==> src/rtl/pll_lock_sequencer.sv <==
// pll_lock_sequencer: lock-qualified staged reset generator behind the PLL.
// Synchronises the raw PLL lock flag and waits for it to stay high for
// STABLE_CYCLES cycles. It then releases N_CHAN active-low domain resets in
// order, STAGE_GAP cycles apart. Any lock loss after the first release
// re-asserts every domain reset on one edge and is counted for diagnostics.
//
// Ports:
//   clk              PLL global output clock
//   reset_n          asynchronous active-low reset
//   pll_locked       raw PLL LOCK, asynchronous to clk
//   clear_sticky     synchronous clear of lock_lost_sticky (a same-edge loss wins)
//   rst_out_n        active-low domain resets; bit 0 is released first
//   ready            all channels released and lock still held
//   lock_lost_sticky set by any counted lock loss
//   lock_lost_cnt    saturating count of lock-loss events
module pll_lock_sequencer #(
    parameter int unsigned N_CHAN        = 4,
    parameter int unsigned STABLE_CYCLES = 1024,
    parameter int unsigned STAGE_GAP     = 16,
    parameter int unsigned CNT_W         = 8
) (
    input  logic              clk,
    input  logic              reset_n,
    input  logic              pll_locked,
    input  logic              clear_sticky,
    output logic [N_CHAN-1:0] rst_out_n,
    output logic              ready,
    output logic              lock_lost_sticky,
    output logic [CNT_W-1:0]  lock_lost_cnt
);

    localparam int unsigned STAB_W = $clog2(STABLE_CYCLES + 1);
    localparam int unsigned GAP_W  = $clog2(STAGE_GAP + 1);
    localparam int unsigned CHAN_W = $clog2(N_CHAN + 1);

    typedef enum logic [1:0] {
        WAIT_LOCK = 2'd0,
        STABILIZE = 2'd1,
        RELEASE   = 2'd2,
        RUN       = 2'd3
    } state_t;

    state_t              state_q, state_d;
    logic                meta_q;
    logic                lk_s_q;
    logic [STAB_W-1:0]   stab_q, stab_d, stab_nxt;
    logic [GAP_W-1:0]    gap_q, gap_d, gap_nxt;
    logic [CHAN_W-1:0]   chan_q, chan_d;
    logic [N_CHAN-1:0]   rst_q, rst_d, chan_mask;
    logic                ready_q, ready_d;
    logic                sticky_q, sticky_d;
    logic [CNT_W-1:0]    cnt_q, cnt_d;
    logic                go_release;
    logic                lost;

    // Two-flop synchroniser for the raw lock flag; only lk_s_q is used below.
    always_ff @(posedge clk or negedge reset_n) begin
        if (!reset_n) begin
            meta_q <= 1'b0;
            lk_s_q <= 1'b0;
        end else begin
            meta_q <= pll_locked;
            lk_s_q <= meta_q;
        end
    end

    // One-hot select of the channel released next (chan_q = channels already released).
    always_comb begin
        chan_mask = '0;
        for (int unsigned i = 0; i < N_CHAN; i++) begin
            if (CHAN_W'(i) == chan_q) begin
                chan_mask[i] = 1'b1;
            end
        end
    end

    // Stable count reaching STABLE_CYCLES on an edge is what releases channel 0.
    // WAIT_LOCK loads 1, so this also covers STABLE_CYCLES == 1.
    assign stab_nxt = (state_q == WAIT_LOCK) ? STAB_W'(1) : stab_q + STAB_W'(1);
    assign gap_nxt  = gap_q + GAP_W'(1);

    // Next-state and registered-output logic.
    always_comb begin
        state_d    = state_q;
        stab_d     = stab_q;
        gap_d      = gap_q;
        chan_d     = chan_q;
        rst_d      = rst_q;
        ready_d    = ready_q;
        cnt_d      = cnt_q;
        sticky_d   = sticky_q;
        go_release = 1'b0;
        lost       = 1'b0;

        if (clear_sticky) begin
            sticky_d = 1'b0;
        end

        case (state_q)
            WAIT_LOCK: begin
                rst_d   = '0;
                ready_d = 1'b0;
                gap_d   = '0;
                chan_d  = '0;
                stab_d  = '0;
                if (lk_s_q) begin
                    if (stab_nxt == STAB_W'(STABLE_CYCLES)) begin
                        go_release = 1'b1;
                    end else begin
                        state_d = STABILIZE;
                        stab_d  = stab_nxt;
                    end
                end
            end

            // A drop here only restarts the wait; nothing has been released yet.
            STABILIZE: begin
                if (!lk_s_q) begin
                    state_d = WAIT_LOCK;
                    stab_d  = '0;
                end else if (stab_nxt == STAB_W'(STABLE_CYCLES)) begin
                    go_release = 1'b1;
                end else begin
                    stab_d = stab_nxt;
                end
            end

            // Loss takes priority over a stage release landing on the same edge.
            RELEASE: begin
                if (!lk_s_q) begin
                    lost = 1'b1;
                end else if (gap_nxt == GAP_W'(STAGE_GAP)) begin
                    gap_d  = '0;
                    rst_d  = rst_q | chan_mask;
                    chan_d = chan_q + CHAN_W'(1);
                    if (chan_q == CHAN_W'(N_CHAN - 1)) begin
                        state_d = RUN;
                        ready_d = 1'b1;
                    end
                end else begin
                    gap_d = gap_nxt;
                end
            end

            RUN: begin
                if (!lk_s_q) begin
                    lost = 1'b1;
                end else begin
                    rst_d   = '1;
                    ready_d = 1'b1;
                end
            end

            default: begin
                state_d = WAIT_LOCK;
                rst_d   = '0;
                ready_d = 1'b0;
            end
        endcase

        // First release: channel 0 goes on this edge; a single channel goes straight to RUN.
        if (go_release) begin
            stab_d = '0;
            gap_d  = '0;
            chan_d = CHAN_W'(1);
            rst_d  = N_CHAN'(1);
            if (N_CHAN == 1) begin
                state_d = RUN;
                ready_d = 1'b1;
            end else begin
                state_d = RELEASE;
                ready_d = 1'b0;
            end
        end

        // Counted loss: every domain asserts on one edge; sticky set beats clear.
        if (lost) begin
            state_d  = WAIT_LOCK;
            rst_d    = '0;
            ready_d  = 1'b0;
            stab_d   = '0;
            gap_d    = '0;
            chan_d   = '0;
            sticky_d = 1'b1;
            if (cnt_q != {CNT_W{1'b1}}) begin
                cnt_d = cnt_q + CNT_W'(1);
            end
        end
    end

    // State and output registers.
    always_ff @(posedge clk or negedge reset_n) begin
        if (!reset_n) begin
            state_q  <= WAIT_LOCK;
            stab_q   <= '0;
            gap_q    <= '0;
            chan_q   <= '0;
            rst_q    <= '0;
            ready_q  <= 1'b0;
            sticky_q <= 1'b0;
            cnt_q    <= '0;
        end else begin
            state_q  <= state_d;
            stab_q   <= stab_d;
            gap_q    <= gap_d;
            chan_q   <= chan_d;
            rst_q    <= rst_d;
            ready_q  <= ready_d;
            sticky_q <= sticky_d;
            cnt_q    <= cnt_d;
        end
    end

    assign rst_out_n        = rst_q;
    assign ready            = ready_q;
    assign lock_lost_sticky = sticky_q;
    assign lock_lost_cnt    = cnt_q;

endmodule

==> config.mk <==
export PLATFORM = ihp-sg13g2
export DESIGN_NAME = pll_lock_sequencer
export DESIGN_NICKNAME = d
export VERILOG_FILES = /design/src/rtl/pll_lock_sequencer.sv
export SDC_FILE = /design/constraint.sdc
export NUM_CORES = 1
export LEC_CHECK = 0
export BUFFER_PORTS_ARGS = -buffer_cell sg13g2_buf_2
export CAP_MARGIN = 10
export CORE_MARGIN = 18
export CORE_UTILIZATION = 50
export CTS_BUF_LIST = sg13g2_buf_4
export DETAILED_ROUTE_END_ITERATION = 16
export PLACE_DENSITY = 0.78
export SETUP_SLACK_MARGIN = 0.4
export SYNTH_ARGS = -nofsm -noshare
export SYNTH_HDL_FRONTEND = slang
export SYNTH_SLANG_ARGS = --single-unit
==> constraint.sdc <==
create_clock -name clk -period 3 [get_ports clk]
set_input_delay 0.3 -clock clk [delete_from_list [all_inputs] [get_ports clk]]
set_output_delay 0.3 -clock clk [all_outputs]
set_load 0.02 [all_outputs]
== Word level (Yosys, flattened, before mapping) ==
Index checks and enable logic that the tools add are counted.
Operators by class
  $add $sub $neg: 4
  equality and inequality tests: 18
  mux-type cells: 51
  bitwise gates (word level): 1
  reductions and logical operators: 16
Operator list (number)
  11-bit 2-to-1 mux: 7
  4-bit inequality test, second input constant: 7
  11-bit case mux with 2 select lines: 1
  4-bit 2-to-1 mux: 5
  5-bit 2-to-1 mux: 4
  1-bit 2-to-1 mux: 17
  2-bit 2-to-1 mux: 8
  3-bit 2-to-1 mux: 4
  4-bit case mux with 3 select lines: 1
  11-bit by 1-bit adder with 11-bit output, second input constant: 1
  11-bit == test, second input constant: 1
  5-bit case mux with 2 select lines: 1
  5-bit nonzero test: 2
  8-bit by 1-bit adder with 8-bit output, second input constant: 1
  8-bit inequality test, second input constant: 1
  4-bit nonzero test: 2
  7-bit AND reduction: 1
  2-bit by 3-bit == test with 1-bit output, first input constant: 2
  2-bit case mux with 3 select lines: 1
  3-bit case mux with 2 select lines: 1
  2-bit AND reduction: 3
  5-bit by 1-bit adder with 5-bit output, second input constant: 1
  5-bit == test, second input constant: 1
  5-bit inequality test, second input constant: 1
  14 further kinds: 16
Storage, ports and cells
  bits in registers: 37
  input bits: 4
  output and inout port bits: 14
  logic and storage cells: 100

== Longest topological paths before layout ==
Gate-level depths: netlist (run 1).
  depth after elaboration: 8
  gate-level depth with buffers: 6
  gate-level depth less buffers: 4

== Worst setup path before layout (run 1) ==
OpenSTA, ideal clock, no wires.
  kind: reg2reg
  start: reg stab_q[1]
  end: reg gap_q[4]
  setup time: 138 ps
  data arrival time: 857 ps
  required time: 2862 ps
  slack: 2005 ps
  stages on the path, launching flop included: 7
  buffers on the path: 2
  clock period less this slack: 995 ps
  path through: dfrbpq_1 > nand4_1 > buf_4 > or4_1 > buf_4 > nand2_2 > a221oi_1
Between the ends
  word-level cells in the longest chain between the ends: 8
  elaborated cells between the ends (all ways): 11
  classes of those cells: 1 x add/sub; 2 x eq/ne; 6 x mux; 2 x reduce/logical
RTL lines
  start, declared: RTL line 46  | logic [STAB_W-1:0] stab_q, stab_d, stab_nxt;
  start signal, assigned: RTL line 204  | stab_q <= stab_d;
  11-bit by 1-bit adder with 11-bit output *: RTL line 79  | assign stab_nxt = (state_q == WAIT_LOCK) ? STAB_W'(1) : stab_q + STAB_W'(1);
  11-bit 2-to-1 mux *: RTL line 79
  11-bit == test *: RTL line 107, 121
  1-bit 2-to-1 mux *: RTL line 107, 121
  1-bit 2-to-1 mux *: RTL line 106  | if (lk_s_q) begin
  1-bit 2-to-1 mux *
  4-bit inequality test (no source line), or another cell as far along
  2-bit AND reduction (no source line) or 5-bit 2-to-1 mux (tied branches)
  end signal, assigned: RTL line 205  | gap_q <= gap_d;
  end, declared: RTL line 47  | logic [GAP_W-1:0] gap_q, gap_d, gap_nxt;
Every way passes the cells marked *; elsewhere a longest branch is shown, timed or not.
A chain may end at the register's enable or synchronous reset.

== Final worst setup path (run 1) ==
Same ends and word-level chain as after synthesis.

==> summary.md, run 1 <==
| Metric | Value |
|---|---|
| DP Wirelength | `4210 microns` |
| Placed cell count | `241` |
| CTS resizes | `0` |
| Max cap viols | `0` |
| Setup crit start kind | `flip-flop` |
| Final setup skew | `6.886 ps` |
| Critical Path RT | `3090 ps` |
| Core area | `6592 sq um` |
| Synthesized area | `3489 sq um` |
| Final instance area | `3827 sq um` |
| Initial core utilization | `52.93%` |
| #FFs+latches synth | `37` |
| Setup Buffers After CTS | `0` |
| CTS root buf | `buf_4` |
| Max Clk Rate | `768.3 MHz` |
| DRC viols | `0` |
| Die extent in y | `119.5 microns` |
| CTS buffer count | `9` |
| # rows | `21` |
| Tmin final | `1302 ps` |
| Sequential-to-total area share from yosys stat | `51.95%` |
| Worst-Margin Slew | `327.8 ps` |
| Placer congestion estimate | `0.4849` |
| Via density | `6.387` |
| Vias in the first global route | `1610` |
| # clock sinks | `37` |
| Layout area overhead | `9.672%` |
| I/O Pins | `18` |
| Die area | `14290 sq um` |
| Wire length per cell | `22.06 microns` |
| Syn Nets | `220` |
| Cell variety after synth | `29` |
| Die Wd | `119.5 microns` |
| Gr usage total | `5.858%` |
| Final setup fails | `0` |
| Initial DRC count | `65` |
| Total gr overflow | `0` |
| Max H-tree Level | `3` |
| Post-route ant nets | `0` |
| Drt first pass iters | `4` |
| Leakage Power | `187.4 nW` |
| Top Metal Used | `Metal4` |
| Final hold vios | `0` |
| Max-fanout violation count | `0` |
| Ys Warns | `1` |
| Unrepaired setup endpoints after global routing | `false` |
| Avg Cell Area, Syn | `16.15 sq um` |
| Hold_buf cts | `0` |
| Largest net degree at the start of global routing | `9` |
| Layout Nets | `256` |
| Crit path max fanout | `7` |
| Headroom to the max-slew limit | `86.93%` |
| Port Buffers | `17` |
| Worst setup EP type | `flip-flop` |
| Max clock buf depth | `2` |
| DRT Metal2 WL | `2902 microns` |
| CTS tree | `built` |
| Hold Crit Class | `in2reg` |
| Metal4 Wirelength | `40 microns` |
| Most common cell after layout, fill and taps aside | `dfrbpq_1` |
| Worst-Skew Late Latency | `230 ps` |
| WS Path Type | `reg2reg` |
| Wirelength, routed | `5581 microns` |
| Share of cells above drive strength 1 | `11.86%` |
| Cell Area, Placed | `3680 sq um` |
| Metal3 wire length | `2638 microns` |
| Status | `finished, final reports clean` |
| CP arrival | `1390 ps` |
| Setup tns final | `0 ps` |
| Initial antenna violation count | `0` |
| Clock-pin slew on the worst setup and hold paths | `40 ps` |
| Worst vdd ir | `2817 uV` |
| Total number of vias | `1616` |
| Most frequent cells in the layout | `dfrbpq_1, a21oi_1, nand2_1` |
| ANT cells | `0` |
| Post-synthesis cell count | `216` |
| Final Cycle Share | `43.39%` |
| Pwr per Cell Area | `239.3 nW/um^2` |
| Post-Layout Cell Count | `253` |
| Final Max Tran Viols | `0` |
| First-pass GRT wire length | `9252 microns` |
| Tap Cells | `0` |
layout make-up:
class / count / area [sq um]
clock inverter: 3 / 16.33
multi-input combinational: 158 / 1526
inverter: 13 / 70.76
fill: 363 / 2765
timing repair buffer: 33 / 270.3
clock buffer: 9 / 130.6
sequential: 37 / 1813
cell families (layout without fill, tap and decap cells):
family                    count (synthesis)  in the layout  synth area share (%)
and+or+nand+nor                          97             97                 25.38
AOI/OAI and AO/OA                        54             54                 14.81
buffers and inverters                    21             58                 4.316
xor gates and xnor gates                  1              1                0.4160
DFF                                      37             37                 51.95
muxes                                     6              6                 3.120
final timing paths:
path / cells after the start / from / slack (ps) / to
max: 5 / stab_q[1] / 1700 / gap_q[4]
min: 1 / pll_locked / 160 / meta_q
max reg2reg: 5 / stab_q[1] / 1700 / gap_q[4]
min reg2reg: 0 / meta_q / 200 / lk_s_q
max in group asynchronous: 4 / reset_n / 2010 / chan_q[2]
min in group asynchronous: 1 / reset_n / 280 / lock_lost_sticky
per-layer routing:
layer   up-vias  GRT usage (%)
Metal1      870              -
Metal2      726          14.00
Metal3       20          9.899
Metal4        0              0
Metal5        -              0
flip-flops by register name, indices dropped and copies added, names as in the netlist:
| register | flops |
|---|---|
| chan_q | 3 |
| gap_q | 5 |
| lk_s_q | 1 |
| lock_lost_cnt | 8 |
| lock_lost_sticky | 1 |
| meta_q | 1 |
| ready | 1 |
| rst_out_n | 4 |
| stab_q | 11 |
| state_q | 2 |
worst max-delay path, cell delays in order (launching register included):
cell      delay [ps]
dfrbpq_1         250
nand4_1          220
buf_1            180
or4_1            310
nand2_2          110
a221oi_1          90
stage by stage:
step / hold WS, ps / setup slack (ps) / utilization [%] / power (mW)
2_1_floorplan: 183.6 / 2005 / - / 0.6889
3_5_place_dp: 188.1 / 1722 / 55.82 / 0.7008
3_3_place_gp: 183.7 / 1761 / 55.82 / 0.7001
5_1_grt: 136.5 / 1596 / 58.05 / 0.9465
6_report: 158.5 / 1698 / 58.05 / 0.9158
4_1_cts: 153.1 / 1700 / 58.05 / 0.9218
synth_stat cells:
cell type,n,area (sq um)
xnor2_1,1,14.52
buf_4,3,43.55
o21ai_1,21,190.5
nor2b_2,1,12.70
buf_1,5,36.29
mux2_1,6,108.9
nand2_2,1,10.89
nand2b_1,11,99.79
or2_1,3,27.22
nand3_1,11,99.79
and2_1,2,18.14
a221oi_1,2,29.03
a21oi_1,23,208.7
nand3b_1,2,25.40
or3_1,1,12.70
nand2_1,22,159.7
inv_1,13,70.76
a21o_1,1,12.70
dfrbpq_1,37,1813
a22oi_1,7,75.94
nor4_1,6,65.32
nand2b_2,1,14.52
or4_1,2,29.03
nor2b_1,2,18.14
nor3_2,1,16.33
nor2_1,15,108.9
and4_1,2,29.03
nor3_1,8,72.58
nand4_1,6,65.32
report_power, final:
group	internal, mW	switching (mW)	total (mW)
clock network	0.113	0.110	0.223
registers	0.668	0.00233	0.670
logic	0.00733	0.0154	0.0228
total	0.788	0.128	0.916
Note: power is estimated with default switching activity, not from simulation.
==> inputs of run 2 (changes only) <==
--- a/config.mk
+++ b/config.mk
@@ -11,7 +11,7 @@
 export CORE_UTILIZATION = 50
 export CTS_BUF_LIST = sg13g2_buf_4
 export DETAILED_ROUTE_END_ITERATION = 16
-export PLACE_DENSITY = 0.78
+export PLACE_DENSITY = 0.81
 export SETUP_SLACK_MARGIN = 0.4
 export SYNTH_ARGS = -nofsm -noshare
 export SYNTH_HDL_FRONTEND = slang
==> constraint.sdc (replaced) <==
create_clock -name clk -period 1.1 [get_ports clk]
set_input_delay 0.11 -clock clk [delete_from_list [all_inputs] [get_ports clk]]
set_output_delay 0.11 -clock clk [all_outputs]
set_load 0.02 [all_outputs]
==> run 2 against run 1 <==
Net effect:
- the run now ends with negative setup slack unresolved
- via count rose by 30%
- global-route usage grew 1.8 points
- wire length up 56%
- die area did not move
- highest routed layer is now Metal5
==> summary.md, run 2 (synthesized netlist as in run 1, its figures left out) <==
| Metric | Value |
|---|---|
| Worst Reg-to-Reg Cells | `7` |
| Total number of vias | `2094` |
| Fill cells | `258` |
| Hold Crit Start | `clear_sticky` |
| Placer congestion estimate | `0.4916` |
| DRC viols | `0` |
| Status | `finished with violations` |
| Reg area | `1851 sq um` |
| Gr usage total | `7.615%` |
| Final Max Tran Viols | `0` |
| CP arrival | `1220 ps` |
| Unrepaired setup endpoints after global routing | `true` |
| Critical Path RT | `1190 ps` |
| Failing checks | `negative setup slack` |
| Core area | `6592 sq um` |
| Drt first pass iters | `4` |
| Via density | `6.585` |
| CTS tree | `built` |
| Most frequent cells in the layout | `buf_1, buf_2, o21ai_1, dfrbpq_2, nand2_1` |
| ANT cells | `0` |
| Worst-Skew Late Latency | `230 ps` |
| Die extent in y | `119.5 microns` |
| # rows | `21` |
| Multi-input logic area | `1667 sq um` |
| Post-Layout Cell Count | `318` |
| Share of cells above drive strength 1 | `33.96%` |
| Tap Cells | `0` |
| FF-to-FF End | `rst_out_n[0]` |
| Headroom to the max-slew limit | `91.16%` |
| Setup crit start kind | `flip-flop` |
| Initial DRC count | `156` |
| Total gr overflow | `0` |
| Most common cell after layout, fill and taps aside | `buf_1` |
| Worst setup EP type | `flip-flop` |
| Tmin final | `1132 ps` |
| Leakage Power | `148.9 nW` |
| I/O Pins | `18` |
| Max cap viols | `0` |
| Final hold vios | `0` |
| Setup tns final | `-56.66 ps` |
| First-pass GRT wire length | `11920 microns` |
| Largest Register | `stab_q` |
| Die area | `14290 sq um` |
| Hold EP | `lock_lost_sticky` |
| CTS root buf | `buf_4` |
| Final setup fails | `2` |
| Placed cell count | `251` |
| Final Cycle Share | `102.9%` |
| Layout area overhead | `43.01%` |
| Hold Crit Class | `in2reg` |
| Worst reg2reg setup slack | `-30 ps` |
| Final WS setup | `-31.93 ps` |
| Clock-pin slew on the worst setup and hold paths | `50 ps` |
| Max Clk Rate | `883.4 MHz` |
| Max-fanout violation count | `0` |
| WS Path Type | `reg2reg` |
| Largest net degree at the start of global routing | `9` |
| Pwr per Cell Area | `517.3 nW/um^2` |
| Vias in the first global route | `1868` |
| Worst Setup SP | `stab_q[0]` |
| Hold path depth | `2` |
| Initial core utilization | `52.93%` |
| CTS buffer count | `9` |
| Wire length per cell | `27.33 microns` |
| Worst-Margin Slew | `221.8 ps` |
| Layout Nets | `318` |
| Max H-tree Level | `3` |
| Worst vdd ir | `8155 uV` |
| Die Wd | `119.5 microns` |
| Post-route ant nets | `0` |
| # clock sinks | `37` |
| Initial antenna violation count | `0` |
| Final setup skew | `7.469 ps` |
| DP Wirelength | `4384 microns` |
| Wirelength, routed | `8692 microns` |
| RR Startpoint | `stab_q[0]` |
| Max clock buf depth | `2` |
| Port Buffers | `17` |
| Crit path max fanout | `3` |
| Max FFs per register | `11` |
## run 2: how the worst max path moves through the flow
stage / endpoint / slack [ps] / cells past startpoint
after CTS: state_q[0] / 60 / 5
after global placement: stab_q[9] / 50 / 5
final: rst_out_n[0] / -30 / 7
after global routing: rst_out_n[0] / -100 / 7
after floorplan: gap_q[4] / 120 / 6
after detailed placement: stab_q[9] / -20 / 5
## run 2: what timing repair did
item	CTS	global route
hold buffers	1	0
resized for setup	24	56
setup endpoints to repair	33	45
setup buffers	31	20
pin swaps	27	23
endpoints found under the hold margin	1	0
## run 2: area by class of cell
class,count,share of cell area [%]
multi-input combinational,158,33.42
inverter,13,1.418
clock buffer,9,2.618
sequential,37,37.09
clock inverter,6,0.6545
timing repair buffer,95,24.80
## run 2: worst max-delay path, stage by stage (launching register included)
cell      delay (ps)
dfrbpq_2         200
nand4_1          110
buf_2            120
buf_1             80
buf_1             70
nor4_2           180
o21ai_1          100
a221oi_1         130
## run 2: per-stage QoR
step	utilization, %	hold WS, ps	total power, mW	setup WS [ps]	cell area (sq um)
5_1_grt	75.70	16.65	2.663	-96.46	4990
3_5_place_dp	57.89	188.3	1.922	-16.91	3816
2_1_floorplan	-	142.2	1.886	124.8	3562
6_report	75.70	47.33	2.581	-31.93	4990
4_1_cts	66.23	19.67	2.556	58.00	4365
3_3_place_gp	57.89	188.1	1.921	51.20	3816
## run 2: per-layer routing
metal / wire length (microns) / track usage, % / vias up / part of all wire [%]
Metal1: - / - / 1001 / -
Metal2: 4523 / 21.22 / 971 / 52
Metal3: 3165 / 10.58 / 119 / 36
Metal4: 985 / 0 / 3 / 11
Metal5: 18 / 0 / - / 0.21
## run 2: where the power goes
| part | total (mW) | internal, mW | switching, mW |
|---|---|---|---|
| registers | 1.83 | 1.83 | 0.00630 |
| logic | 0.0974 | 0.0417 | 0.0556 |
| clock network | 0.652 | 0.316 | 0.335 |
| total | 2.58 | 2.18 | 0.397 |
==> inputs of run 3 (changes only) <==
--- a/config.mk
+++ b/config.mk
@@ -7,11 +7,11 @@
 export LEC_CHECK = 0
 export BUFFER_PORTS_ARGS = -buffer_cell sg13g2_buf_2
 export CAP_MARGIN = 10
-export CORE_MARGIN = 18
-export CORE_UTILIZATION = 50
+export CORE_MARGIN = 22
+export CORE_UTILIZATION = 41
 export CTS_BUF_LIST = sg13g2_buf_4
 export DETAILED_ROUTE_END_ITERATION = 16
-export PLACE_DENSITY = 0.81
+export PLACE_DENSITY = 0.69
 export SETUP_SLACK_MARGIN = 0.4
 export SYNTH_ARGS = -nofsm -noshare
 export SYNTH_HDL_FRONTEND = slang
==> constraint.sdc (replaced) <==
create_clock -name clk -period 1.1 [get_ports clk]
set_input_delay 0.055 -clock clk [delete_from_list [all_inputs] [get_ports clk]]
set_output_delay 0.055 -clock clk [all_outputs]
set_load 0.02 [all_outputs]
==> run 3 against run 2 <==
Net effect:
- the run now ends clean
- die area grew 30%
- final cell count shrank 1.9%
- non-clock buffer count decreased by 5
- worst setup slack gained 92 ps
- fmax increased by 8.8%
- combinational power grew 0.7%
- clock power is essentially flat
- sequential power hardly changed
==> summary.md, run 3 (synthesized netlist as in run 1, its figures left out) <==
| Metric | Value |
|---|---|
| Status | `finished, final reports clean` |
| Vias in the first global route | `1870` |
| Total gr overflow | `0` |
| Max FFs per register | `11` |
| Final instance area | `4728 sq um` |
| Total power | `2.583 mW` |
| Worst vdd ir | `5041 uV` |
| Die area | `18560 sq um` |
| CP arrival | `1150 ps` |
| Hold Crit Class | `in2async` |
| Worst setup EP type | `flip-flop` |
| ANT cells | `0` |
| Worst path max stage delay | `200 ps` |
| Setup tns final | `0 ps` |
| Worst-Margin Slew | `233.4 ps` |
| Dpl ws | `-12.96 ps` |
| Critical-path top delay cell | `dfrbpq_2` |
| Tap Cells | `0` |
| Most frequent cells in the layout | `buf_1, buf_2, dfrbpq_2` |
| Die Wd | `136.3 microns` |
| Gr usage total | `5.551%` |
| Hold WS | `52.07 ps` |
| Crit path max fanout | `4` |
| Final setup fails | `0` |
| Core area | `8361 sq um` |
| Final WS setup | `59.97 ps` |
| DRC viols | `0` |
| Initial DRC count | `151` |
| Setup crit start kind | `flip-flop` |
| Net Sw Frac | `15.44%` |
| Final Cycle Share | `94.55%` |
| Worst-Skew Late Latency | `240 ps` |
| Layout Nets | `313` |
| Power share of the clock group | `25.3%` |
| Logic pwr share | `3.8%` |
| Max Clk Rate | `961.5 MHz` |
| Sequential Power Share | `70.9%` |
| Placer congestion estimate | `0.4949` |
| Cell chain of the critical path | `nand4_1 -> buf_2 -> buf_2 -> nor3_2 -> mux2_1 -> a21oi_2` |
| Via density | `6.051` |
| Largest Register | `stab_q` |
| Layout area overhead | `35.52%` |
| CTS tree | `built` |
| Unrepaired setup endpoints after global routing | `true` |
| Max clock buf depth | `2` |
| Net Switching | `0.3987 mW` |
| Wirelength, routed | `7422 microns` |
| CTS root buf | `buf_4` |
| Cell Int Power | `2.184 mW` |
| Initial core utilization | `41.73%` |
| Leakage Power | `255.6 nW` |
| Max-fanout violation count | `0` |
| CTS buffer count | `9` |
| Max cap viols | `0` |
| RR Startpoint | `stab_q[3]` |
| Post-route ant nets | `0` |
| Most common cell after layout, fill and taps aside | `buf_1` |
| Final setup skew | `9.332 ps` |
| Wire length per cell | `23.79 microns` |
| Final hold vios | `0` |
| Max H-tree Level | `3` |
| DP Wirelength | `4570 microns` |
| I/O Pins | `18` |
| WS Path Type | `reg2reg` |
| Clock-pin slew on the worst setup and hold paths | `50 ps` |
| Die extent in y | `136.3 microns` |
| Port Buffers | `17` |
| Worst Reg-to-Reg Cells | `6` |
| Share of cells above drive strength 1 | `33.97%` |
| Drt first pass iters | `4` |
| Pwr per Cell Area | `546.3 nW/um^2` |
| First-pass GRT wire length | `11110 microns` |
| Most used cell, CP | `buf_2` |
| Tmin final | `1040 ps` |
| Total number of vias | `1888` |
| # clock sinks | `37` |
| Initial antenna violation count | `0` |
| Largest net degree at the start of global routing | `9` |
| Critical Path RT | `1210 ps` |
| # rows | `24` |
| Cell Area, Placed | `3818 sq um` |
| Worst reg2reg setup slack | `60 ps` |
| Headroom to the max-slew limit | `90.69%` |
| Final Max Tran Viols | `0` |
| FF-to-FF End | `stab_q[8]` |
## run 3: cell types whose count changed in the layout (fill, tap and decap cells not counted), sizes merged
cell / before / now
buf: 103 / 97
inv: 19 / 18
dlygate4sd3: 1 / 2
## run 3: worst max-delay path by stage
| stage | end | slack, ps | depth (start not counted) | start |
|---|---|---|---|---|
| finish | stab_q[8] | 60 | 6 | stab_q[3] |
| global route | stab_q[10] | -20 | 6 | stab_q[3] |
| CTS | stab_q[10] | 80 | 6 | stab_q[2] |
| detailed placement | stab_q[9] | -10 | 5 | stab_q[3] |
| global placement | stab_q[9] | 30 | 5 | stab_q[3] |
| floorplan | gap_q[4] | 120 | 6 | stab_q[0] |
## run 3: routing by layer
metal / up-vias / wire [microns] / global-route usage, %
Metal1: 987 / - / -
Metal2: 858 / 4235 / 14.73
Metal3: 43 / 2993 / 8.299
Metal4: 0 / 194 / 0
Metal5: - / 0 / 0
## run 3: timing repair
| action | 4_1_cts | 5_1_grt |
|---|---|---|
| endpoints found under the hold margin | 2 | 0 |
| hold buffers | 2 | 0 |
| endpoints found under the setup margin | 34 | 37 |
| setup buffers | 27 | 15 |
| resized for setup | 43 | 29 |
| pin swaps | 24 | 27 |
## run 3: worst max-delay path: cells and delay by family (launching register included)
family,cells,cell delay (ps)
buf+inv,2,210
mux,1,180
compound gates,1,60
flops,1,200
simple gates,2,270
## run 3: through the flow
stage | utilization, % | cells
final | 56.55 | 312
after global routing | 56.55 | 312
after CTS | 52.86 | 297
after global placement | 45.66 | 254
after floorplan | - | 216
after detailed placement | 45.66 | 254
## run 3: layout make-up
type / instances / area (sq um)
flip-flops and latches: 37 / 1853
multi-input cells: 158 / 1682
repair buffers: 90 / 959.8
clock buffers: 9 / 130.6
clock inverters: 5 / 27.22
inverters: 13 / 76.20
fillers: 470 / 3632
## run 3: power by group through the flow
stage | Combinational, mW | Sequential [mW] | Clock, mW
2_1_floorplan | 0.0329 | 1.85 | 0
6_report | 0.0981 | 1.83 | 0.653
5_1_grt | 0.105 | 1.83 | 0.725
3_5_place_dp | 0.0675 | 1.85 | 0
4_1_cts | 0.0850 | 1.83 | 0.670
3_3_place_gp | 0.0656 | 1.85 | 0
